## config.mk

```make
export PLATFORM = asap7
export DESIGN_NAME = fwd_hazard_ctrl
export DESIGN_NICKNAME = d
export VERILOG_FILES = /design/src/rtl/fwd_hazard_ctrl.sv
export SDC_FILE = /design/constraint.sdc
export NUM_CORES = 1
export LEC_CHECK = 0
export ABC_AREA = 1
export BUFFER_PORTS_ARGS = -buffer_cell BUFx2_ASAP7_75t_R
export CELL_PAD_IN_SITES_DETAIL_PLACEMENT = 1
export CELL_PAD_IN_SITES_GLOBAL_PLACEMENT = 2
export CORE_MARGIN = 0.5
export CORE_UTILIZATION = 30
export CORNER = WC
export DETAILED_ROUTE_END_ITERATION = 7
export PLACE_DENSITY_LB_ADDON = 0.05
export SETUP_SLACK_MARGIN = 2.0
export SLEW_MARGIN = 20
export SYNTH_ARGS = -nofsm -noshare
export SYNTH_HDL_FRONTEND = slang
export SYNTH_SLANG_ARGS = --single-unit
```

## constraint.sdc

```tcl
# times in ps, capacitances in fF
create_clock -name clk_i -period 610 [get_ports clk_i]
set_input_delay 0 -clock clk_i [delete_from_list [all_inputs] [get_ports clk_i]]
set_output_delay 0 -clock clk_i [all_outputs]
set_load 1 [all_outputs]
```

## src/rtl/fwd_hazard_ctrl.sv

```systemverilog
// EX-stage operand forwarding, load-use stall and taken-branch flush control
// for a 5-stage pipeline. Tracks its own shadow EX/MEM/WB destination info.
module fwd_hazard_ctrl #(
    parameter int unsigned REG_AW       = 5,
    parameter int unsigned FLUSH_CYCLES = 1
) (
    input  logic              clk_i,
    input  logic              rst_i,
    input  logic              id_valid_i,
    input  logic [REG_AW-1:0] id_rs_i,
    input  logic [REG_AW-1:0] id_rt_i,
    input  logic              id_uses_rt_i,
    input  logic [REG_AW-1:0] id_rd_i,
    input  logic              id_regwrite_i,
    input  logic              id_memread_i,
    input  logic              branch_taken_i,
    output logic [1:0]        forward_a_o,
    output logic [1:0]        forward_b_o,
    output logic              pc_write_o,
    output logic              ifid_write_o,
    output logic              bubble_o,
    output logic              flush_o
);

    localparam int unsigned CNT_W = 2;
    localparam logic [CNT_W-1:0] FLUSH_LOAD = CNT_W'(FLUSH_CYCLES - 1);
    localparam bit FLUSH_MULTI = (FLUSH_CYCLES > 1);

    localparam logic [1:0] SEL_IDEX  = 2'b00;
    localparam logic [1:0] SEL_MEMWB = 2'b01;
    localparam logic [1:0] SEL_EXMEM = 2'b10;

    typedef struct packed {
        logic [REG_AW-1:0] rs;
        logic [REG_AW-1:0] rt;
        logic [REG_AW-1:0] rd;
        logic              regwrite;
        logic              memread;
    } slot_t;

    typedef enum logic [1:0] {
        RUN   = 2'd0,
        STALL = 2'd1,
        FLUSH = 2'd2
    } state_t;

    state_t           state_q, state_d;
    logic [CNT_W-1:0] cnt_q, cnt_d;
    slot_t            ex_q, mem_q, wb_q, ex_d;
    logic             load_use_c;

    // A slot can supply a source operand only if it really writes a nonzero register.
    function automatic logic fwd_match(input slot_t s, input logic [REG_AW-1:0] src);
        return s.regwrite && (s.rd != '0) && (s.rd == src);
    endfunction

    // Shadow pipeline slots and FSM state.
    always_ff @(posedge clk_i or negedge rst_i) begin
        if (!rst_i) begin
            ex_q    <= '0;
            mem_q   <= '0;
            wb_q    <= '0;
            state_q <= RUN;
            cnt_q   <= '0;
        end else begin
            ex_q    <= ex_d;
            mem_q   <= ex_q;
            wb_q    <= mem_q;
            state_q <= state_d;
            cnt_q   <= cnt_d;
        end
    end

    // Operand mux selects; the newer producer (EX/MEM) wins a double match.
    always_comb begin
        forward_a_o = SEL_IDEX;
        forward_b_o = SEL_IDEX;
        if (rst_i) begin
            if (fwd_match(mem_q, ex_q.rs))      forward_a_o = SEL_EXMEM;
            else if (fwd_match(wb_q, ex_q.rs))  forward_a_o = SEL_MEMWB;
            if (fwd_match(mem_q, ex_q.rt))      forward_b_o = SEL_EXMEM;
            else if (fwd_match(wb_q, ex_q.rt))  forward_b_o = SEL_MEMWB;
        end
    end

    // Load in EX whose destination is read by the instruction sitting in ID.
    always_comb begin
        load_use_c = ex_q.memread && (ex_q.rd != '0) && id_valid_i &&
                     ((ex_q.rd == id_rs_i) || (id_uses_rt_i && (ex_q.rd == id_rt_i)));
    end

    // Next-state and pipeline control; branch beats load-use, reset forces idle controls.
    always_comb begin
        state_d      = state_q;
        cnt_d        = cnt_q;
        pc_write_o   = 1'b1;
        ifid_write_o = 1'b1;
        bubble_o     = 1'b0;
        flush_o      = 1'b0;
        case (state_q)
            RUN, STALL: begin
                if (branch_taken_i) begin
                    flush_o  = 1'b1;
                    bubble_o = 1'b1;
                    cnt_d    = FLUSH_LOAD;
                    state_d  = FLUSH_MULTI ? FLUSH : RUN;
                end else if ((state_q == RUN) && load_use_c) begin
                    pc_write_o   = 1'b0;
                    ifid_write_o = 1'b0;
                    bubble_o     = 1'b1;
                    state_d      = STALL;
                end else begin
                    state_d = RUN;
                end
            end
            FLUSH: begin
                if (cnt_q != '0) begin
                    flush_o  = 1'b1;
                    bubble_o = 1'b1;
                    cnt_d    = cnt_q - CNT_W'(1);
                    state_d  = (cnt_q == CNT_W'(1)) ? RUN : FLUSH;
                end else begin
                    state_d = RUN;
                end
            end
            default: begin
                state_d = RUN;
                cnt_d   = '0;
            end
        endcase
        if (!rst_i) begin
            pc_write_o   = 1'b1;
            ifid_write_o = 1'b1;
            bubble_o     = 1'b0;
            flush_o      = 1'b0;
        end
    end

    // EX slot capture: the ID instruction when it advances, otherwise a bubble.
    always_comb begin
        ex_d = '0;
        if (!bubble_o) begin
            ex_d.rs       = id_rs_i;
            ex_d.rt       = id_rt_i;
            ex_d.rd       = id_rd_i;
            ex_d.regwrite = id_regwrite_i & id_valid_i;
            ex_d.memread  = id_memread_i & id_valid_i;
        end
    end

endmodule

```

==> out/metrics.yaml, run 1 <==
ys_seq_area_share_pct: 47.5
nets: 316
ctsLongestPathBuffers: 2
required_ps: 610
routedWlPerCell_um: 1.45
place.gp.congestion: 0.535
synth_comb_area_leader: "XOR/XNOR gates"
power_frac_seq_pct: 44.2
design.die.area_um2: 107
p_sw_share_pct: 32.4
ioPinCount: 30
hold_path_class: "in2reg"
clkLatencyLatePin_ps: 77
worst_pin_slew_ps: 176
hold_end: "ex_q[5]"
grt_overflow: 0
drive_gt1_share_pct: 46.1
yosys.area_share.adder_pct: 0
synth_area_per_cell_um2: 0.153
relSlewSlack_pct: 44.9
setup_viol: 0
crit_arrival_ps: 439
synth_compound_area_share_pct: 12.2
grt_use_total_pct: 6.53
min_period_ps: 439
whs_ps: 8.53
syn_area_um2: 26.3
ys.warnings.count: 1
synth_commonest_cells: "INVx1 (36), DFFASRHQNx1 (33), AOI21x1 (20)"
power.density_mw_per_mm2: 2630
clock_sinks: 33
postCtsSetupRepairBufs: 0
p_leak_uw: 0.313
finClkSkew_ps: 10.1
endpoint_kind: "output pin"
ant_nets: 0
synth-simple-area-share_pct: 14.8
fill_cells: 559
async_flop_share_pct: 100
io_buffer_count: 29
start_kind: "flip-flop"
reg2reg_from: "ex_q[6]"
postSynthRegisterBits: 33
yosysMostFrequentCell: "INVx1"
hold_depth: 4
dieHeight_um: 10.4
initialDrtViolationCount: 13
hpwlAfterDp_um: 398
period_share_pct: 72.0
path_clk_slew_ps: 52
vias: 1799
drc: 0
synthCells: 172
reg2regPathDepth: 7
grt_pass1_wl_um: 888
hold_viol: 0
design.core.area_um2: 85.3
numCtsBuffers: 5
die_w_um: 10.4
combPwrFrac_pct: 28.0
multi_input_area_um2: 11.6
clock_power_share_pct: 27.8
hold_path_startpoint: "rst_i"
internal_power_uw: 64.2
synthToLayoutAreaGrowth_pct: 37.8
num_rows: 34
cts_tree: "built"
grt_setup_unrepaired: "false"
run_status: "complete, no violations"
path_class: "reg2out"
cts_htree_levels: 2
timing.fmax_mhz: 2280
start_util_pct: 30.9
timing.rr.end: "ex_q[14]"
ir_drop_mv: 0.789
finalMaxSlewViolations: 0
regArea_um2: 12.5
p_sw_uw: 30.9
crit_fanout: 4
dr.pass1.iters: 2
synth_top_area_share_pct: 47.5
via_per_inst: 4.96
ys_top_cells_by_area: "DFFASRHQNx1 (48%), XNOR2x2 (9.8%), AOI21x1 (8.9%), XOR2x2 (7.3%), INVx1 (6.0%)"
synth_cell_type_count: 22
fin_setup_tns_ps: 0
max-cap-violations: 0
grt_max_degree: 25
cts_root_buf: "BUFx2"
synthFlopType: "DFFASRHQNx1"
synth_xor_area_share_pct: 17.1
yosysTopAreaCell: "DFFASRHQNx1"
grt_pass1_vias: 1999
routed_wl_um: 528
rrSetupSlack_ps: 179
diodes: 0
[worst max-delay path by stage]
stage                        from        to  slack, ps  cells past startpoint
after floorplan           ex_q[6]  ex_q[10]        225                      7
after global routing      ex_q[6]  bubble_o        149                      7
after detailed placement  ex_q[5]   ex_q[3]        185                      7
after global placement    ex_q[6]   ex_q[3]        188                      7
after CTS                 ex_q[5]  bubble_o        166                      7
final                     ex_q[6]  bubble_o        171                      7
[flip-flops by register name (all words and copies together), names as in the netlist]
name and flops:
cnt_q 2, ex_q 17, mem_q 6, state_q 2, wb_q 6
[placed cells by master (no fill, tap or decap)]
master,instances
BUFx2,97
AND2x2,7
AO32x1,1
DFFASRHQNx1,33
AOI21x1,20
AOI22x1,1
NOR3x1,2
NAND3x1,3
OR3x1,1
BUFx3,1
AO21x1,2
OAI21x1,2
XOR2x2,12
NAND2x1,7
INVx1,36
XNOR2x2,16
AND3x1,7
NAND2x2,1
TIEHIx1,33
AND4x1,5
OA21x2,2
NOR2x1,6
[worst max-delay path, cell delays in order, from the launching register on]
cell         delay (ps)
DFFASRHQNx1         124
XOR2x2               65
NAND2x1              17
NOR3x1               23
NOR2x1               27
OAI21x1              37
AND2x2               40
BUFx2                27
[area by class of cell]
type	count	area share, %
Multi-Input combinational cell	95	32.0
Inverter	36	4.34
Sequential cell	33	34.5
Tap cell	68	5.47
Clock buffer	8	1.61
Tie cell	33	3.98
Timing Repair Buffer	90	18.1
[metrics by stage]
stage / power, uW / instances / worst slack [ps] / cell area (um^2) / util, %
detailed placement: 65.2 / 296 / 185 / 31.4 / 36.8
CTS: 96.0 / 363 / 166 / 36.3 / 42.5
finish: 95.4 / 363 / 171 / 36.3 / 42.5
global placement: 64.9 / 296 / 188 / 31.4 / 36.8
floorplan: 60.0 / 204 / 225 / 27.7 / -
global route: 99.5 / 363 / 149 / 36.3 / 42.5
[power by group through the flow]
stage | combinational (uW) | sequential, uW | clock, uW
2_1_floorplan | 17.3 | 42.6 | 0
3_3_place_gp | 21.6 | 43.2 | 0
3_5_place_dp | 21.9 | 43.4 | 0
4_1_cts | 26.8 | 42.3 | 26.9
5_1_grt | 28.1 | 42.5 | 28.8
6_report | 26.7 | 42.2 | 26.5
[repair_timing]
action | in CTS | in global routing
resized for setup | 0 | 0
hold buffers | 59 | 0
hold endpoints to repair | 38 | 0
[metal layers]
| metal | vias to the layer above | GRT usage, % | wire length, um |
|---|---|---|---|
| M1 | 736 | - | - |
| M2 | 1001 | 12.8 | 198 |
| M3 | 43 | 15.2 | 302 |
| M4 | 19 | 1.53 | 15 |
| M5 | 0 | 1.86 | 13 |
| M6 | 0 | 0 | 0 |
| M7 | - | 0 | 0 |
[logic make-up (layout without fill, tap and decap cells)]
logic type	count (synthesis)	after routing
xor+xnor	28	28
buf+inv	43	134
simple gates	39	39
other cells	1	33
flops	33	33
compound gates	28	28
Note: power is estimated with default switching activity, not from simulation.
==> run 2, diff against run 1 <==
- clock period: 610 -> 355 ps (I/O delays scaled with it)
==> out/metrics.yaml, run 2 (synthesis gave the netlist of run 1 again) <==
clkLatencyLatePin_ps: 75  # -2 ps
start_kind: "flip-flop"
cts_root_buf: "BUFx2"
ant_nets: 0  # unchanged
path_cells: "XOR2x2 -> NAND2x2 -> NOR3x1 -> NOR2x1 -> BUFx3 -> OAI21x1 -> AND2x2 -> BUFx3"
route.m3.wl_um: 297  # -1.7%
design.die.area_um2: 107  # unchanged
design.core.area_um2: 85.3  # unchanged
path_class: "reg2out"
diodes: 0  # unchanged
ioPinCount: 30  # unchanged
die_w_um: 10.4  # unchanged
initialDrtViolationCount: 25  # +12
io_buffer_count: 29  # unchanged
largest_register_ffs: 17  # unchanged
nets: 337  # +6.6%
timing.fmax_mhz: 2330
routedWlPerCell_um: 1.36  # -6.5%
cts_tree: "built"
power.density_mw_per_mm2: 4440  # +69%
endpoint_kind: "output pin"
required_ps: 355  # -255 ps
ctsLongestPathBuffers: 2  # unchanged
crit_fanout: 3  # -1
path_clk_slew_ps: 47  # -5 ps
startpoint: "ex_q[5]"
crit_path_top_delay_cell: "DFFASRHQNx1"
relSlewSlack_pct: 54.8  # +9.8 points
critPathMaxStageDelay_ps: 119  # -5 ps
m2_length_um: 193  # -2.5%
dr_wl_m4_um: 18  # +20%
timing.rr.end: "ex_q[14]"
numCtsBuffers: 5  # unchanged
grt_setup_unrepaired: "true"
clock_sinks: 33  # unchanged
hold_viol: 0  # unchanged
hold_path_startpoint: "id_rt_i[1]"
hold_path_class: "in2reg"
grt_max_degree: 39  # +56%
final_area_um2: 38.7  # +6.8%
reg2regPathDepth: 9  # +2
run_status: "finished, violations left"
place.gp.congestion: 0.526  # -1.5%
setup_viol: 25  # +25
via_per_inst: 4.85  # -2.1%
final_cell_mix: "BUFx2 (95), INVx1 (36), DFFASRHQNx1 (33), TIEHIx1 (33), AOI21x1 (20)"
finalMaxSlewViolations: 0  # unchanged
grt_use_total_pct: 6.50  # -0.034 points
drive_gt1_share_pct: 50.5  # +4.4 points
grt_pass1_wl_um: 884  # -0.45%
period_share_pct: 121
ir_drop_mv: 1.35  # +72%
regMostFlops: "ex_q"
cpMostUsedCell: "BUFx3"
rrSetupSlack_ps: -62  # -240 ps
top_regs: "ex_q x17, mem_q x6, wb_q x6"
hpwlAfterDp_um: 393  # -1.2%
dieHeight_um: 10.4  # unchanged
dr.pass1.iters: 4  # +2
start_util_pct: 30.9  # unchanged
final_util_pct: 45.4  # +2.9 points
hold_end: "ex_q[8]"
whs_ps: 3.62  # -4.91 ps
num_rows: 34  # unchanged
synthToLayoutAreaGrowth_pct: 47.1
p_leak_uw: 0.365  # +17%
max-cap-violations: 0  # unchanged
hold_depth: 5  # +1
grt_overflow: 0  # unchanged
layout_commonest_cell: "BUFx2"
timing.final.ws_setup_ps: -73.5  # -244 ps
place_area_um2: 32.4  # +3.2%
drc: 0  # unchanged
cts_htree_levels: 2  # unchanged
finClkSkew_ps: 6.75  # -3.37 ps
routed_wl_um: 521  # -1.3%
grt_pass1_vias: 2018  # +0.95%
vias: 1858  # +3.3%
crit_arrival_ps: 428  # -11 ps
worst_pin_slew_ps: 145  # -31.5 ps
failed_checks: "setup timing"
min_period_ps: 428
reg2reg_from: "ex_q[5]"
[run 2: final cells by class]
class	instances	area, um^2
multi-input cells	95	11.9
clock buffers	7	0.612
repair buffers	111	8.68
well taps	68	1.98
tie cells	33	1.44
flip-flops and latches	33	12.5
fillers	583	46.5
inverters	36	1.57
[run 2: how the worst max path moves through the flow]
stage                           to  slack, ps  cells past startpoint
final                     bubble_o        -73                      8
after global routing      bubble_o        -93                      8
after global placement     ex_q[3]         -8                      7
after floorplan           ex_q[10]        -29                      7
after CTS                 bubble_o        -81                      8
after detailed placement   ex_q[8]        -12                      7
[run 2: worst max-delay path, delay by kind of cell (launching register included)]
kind,cells,cell delay [ps]
buffers and inverters,2,55
XOR/XNOR,1,66
AO/OA/AOI/OAI,1,20
AND/OR/NAND/NOR,4,92
flip-flops,1,119
[run 2: metal layers]
metal	track usage, %	vias to the layer above	share of wire [%]
M5	1.82	0	2.1
M3	14.9	54	57
M4	1.60	20	3.5
M1	-	776	-
M6	0	0	0
M2	12.9	1008	37
M7	0	-	0
[run 2: stage by stage]
stage / std cells / total power (uW) / worst slack, ps / setup TNS (ps)
final: 383 / 172 / -73.5 / -1267
after global routing: 383 / 179 / -92.8 / -1681
after CTS: 380 / 173 / -80.9 / -1376
after detailed placement: 308 / 114 / -12.4 / -180
after global placement: 308 / 113 / -7.63 / -92.4
after floorplan: 204 / 103 / -28.5 / -285
[run 2: power by group]
| part | switching, uW | internal [uW] |
|---|---|---|
| Clock | 27.6 | 20.8 |
| Combinational | 21.6 | 30.0 |
| Sequential | 4.95 | 66.7 |
[run 2: timing repair]
item,4_1_cts,5_1_grt
resized for setup,23,2
gates cloned,1,0
hold buffers,56,1
setup buffers,8,2
pin swaps,16,2
endpoints found under the setup margin,26,26
hold endpoints to repair,30,1
==> run 3, diff against run 2 <==
- CELL_PAD_IN_SITES_DETAIL_PLACEMENT: 1 -> not set
- CELL_PAD_IN_SITES_GLOBAL_PLACEMENT: 2 -> not set
- CORE_ASPECT_RATIO: not set -> 1.4
==> out/metrics.yaml, run 3 (synthesis gave the netlist of run 1 again) <==
dr_wl_m4_um: 18  # unchanged
nets: 332  # -1.5%
power_uw: 192  # +12%
grt_max_degree: 25  # -36%
drc: 0  # unchanged
crit_path_top_delay_cell: "DFFASRHQNx1"
finClkSkew_ps: 4.18  # -2.56 ps
relSlewSlack_pct: 62.7  # +7.9 points
final_util_pct: 46.1  # +0.70 points
setup_viol: 24  # -4.0%
fill_cells: 484  # -17%
required_ps: 355  # about the same
initialDrtViolationCount: 17  # -32%
io_buffer_count: 29  # unchanged
failed_checks: "hold timing, setup timing"
cts_htree_levels: 2  # unchanged
grt_pass1_vias: 1933  # -4.2%
endpoint_kind: "output pin"
design.core.area_um2: 84.6  # -0.82%
routedWlPerCell_um: 1.30  # -4.7%
place.gp.congestion: 0.515  # -2.3%
place_area_um2: 32.7  # +0.99%
hpwlAfterDp_um: 392  # -0.36%
design.die.area_um2: 108  # +0.23%
ant_nets: 0  # unchanged
m2_length_um: 174  # -9.8%
power.density_mw_per_mm2: 4920  # +11%
critPathMaxStageDelay_ps: 109  # -11 ps
clkLatencyLatePin_ps: 78  # +3 ps
clock_sinks: 33  # unchanged
grt_use_total_pct: 6.76  # +0.27 points
cts_root_buf: "BUFx4"
crit_family: "flip-flops"
period_share_pct: 119  # -1.5 points
grt_setup_unrepaired: "true"
diodes: 0  # unchanged
timing.fmax_mhz: 2360  # +1.3%
min_period_ps: 423  # -5.41 ps
final_area_um2: 39.0  # +0.72%
grt_overflow: 0  # unchanged
finalNonFillerCells: 391  # +2.1%
hold_path_class: "in2reg"
layout_commonest_cell: "BUFx2"
drive_gt1_share_pct: 50.2  # -0.32 points
start_util_pct: 31.1  # +0.26 points
ctsLongestPathBuffers: 2  # unchanged
numCtsBuffers: 5  # unchanged
start_kind: "flip-flop"
finalMaxSlewViolations: 0  # unchanged
crit_fanout: 3  # unchanged
max-cap-violations: 0  # unchanged
worst_pin_slew_ps: 119  # -25.2 ps
placed_cells: 319  # +3.6%
via_per_inst: 4.59  # -5.5%
rrSetupSlack_ps: -53  # +9 ps
whs_ps: -0.161  # -3.78 ps
vias: 1793  # -3.5%
path_cells: "XOR2x2 -> NAND2x1 -> NOR3x1 -> NOR2x1 -> BUFx3 -> OAI21x1 -> AND2x2 -> BUFx3"
path_clk_slew_ps: 31  # -16 ps
synthToLayoutAreaGrowth_pct: 48.2
timing.final.ws_setup_ps: -68.1  # +5.41 ps
final_cell_mix: "BUFx2 (89), INVx1 (36), DFFASRHQNx1 (33), TIEHIx1 (33), AOI21x1 (20)"
dieHeight_um: 12.1  # +17%
fin_setup_tns_ps: -1059  # +208 ps
largest_register_ffs: 17  # unchanged
critical_path_buf_inv_count: 2  # unchanged
routed_wl_um: 507  # -2.7%
grt_pass1_wl_um: 890  # +0.68%
run_status: "finished, violations left"
regMostFlops: "ex_q"
ioPinCount: 30  # unchanged
crit_arrival_ps: 423  # -5 ps
path_class: "reg2out"
p_leak_uw: 0.362  # -0.99%
ir_drop_mv: 2.17  # +60%
cts_tree: "built"
top_regs: "ex_q x17, mem_q x6, wb_q x6"
cpMostUsedCell: "BUFx3"
route.m3.wl_um: 300  # +1.0%
dr.pass1.iters: 3  # -1
num_rows: 40  # +18%
hold_viol: 1  # +1
die_w_um: 8.92  # -14%
run 3: changes by cell type in the layout (fill, tap and decap cells not counted), moves of 2 or more:
cell / delta
BUFx4: +5
BUFx3: -3
BUFx10: +2
BUFx2: -6
run 3: layout make-up:
| type | instances | area, um^2 | share of cell area, % |
|---|---|---|---|
| tie cells | 33 | 1.44 | 3.70 |
| flip-flops and latches | 33 | 12.5 | 32.1 |
| well taps | 80 | 2.33 | 5.98 |
| multi-input cells | 95 | 11.9 | 30.6 |
| repair buffers | 106 | 8.22 | 21.1 |
| inverters | 36 | 1.57 | 4.04 |
| clock buffers | 8 | 0.991 | 2.54 |
run 3: path summary, 6_finish.rpt:
check	startpoint	to	cells after the start
hold reg to reg	ex_q[1]	mem_q[1]	1
setup / recovery	ex_q[3]	bubble_o	8
max in group asynchronous	rst_i	ex_q[8]	4
hold / removal	id_rd_i[4]	ex_q[6]	5
setup reg to reg	ex_q[4]	ex_q[6]	9
min in group asynchronous	rst_i	ex_q[0]	4
run 3: what timing repair did:
action | CTS | global route
endpoints found under the setup margin | 25 | 25
setup buffers | 7 | 2
pin swaps | 19 | 8
hold buffers | 54 | 0
endpoints found under the hold margin | 30 | 0
gates resized for setup | 18 | 0
cloned | 1 | 0
run 3: metal layers:
metal	part of all wire, %	up-vias	global-route usage [%]
M7	0	-	0
M2	34	961	13.2
M6	0	0	0
M3	59	51	15.8
M4	3.6	14	1.52
M5	2.8	0	2.04
M1	-	767	-
run 3: worst register-to-register path, stage by stage, from the launching register on:
cell         delay, ps
DFFASRHQNx1        111
XOR2x2              54
NAND2x1             20
NOR3x1              24
NOR2x1              23
BUFx3               29
OAI21x1             16
BUFx3               41
BUFx6f              33
AOI21x1             21
run 3: power breakdown:
part           internal [uW]  leakage (uW)  switching [uW]
sequential              67.0        0.0738            4.82
combinational           29.5         0.270            21.8
clock                   40.4        0.0177            28.3
total                    137         0.362            54.9
run 3: per-stage QoR:
stage	hold slack (ps)	setup WS, ps
2_1_floorplan	-28.2	-28.5
3_3_place_gp	18.4	-9.30
3_5_place_dp	18.3	-9.67
4_1_cts	0.479	-73.6
5_1_grt	0.577	-87.9
6_report	-0.161	-68.1
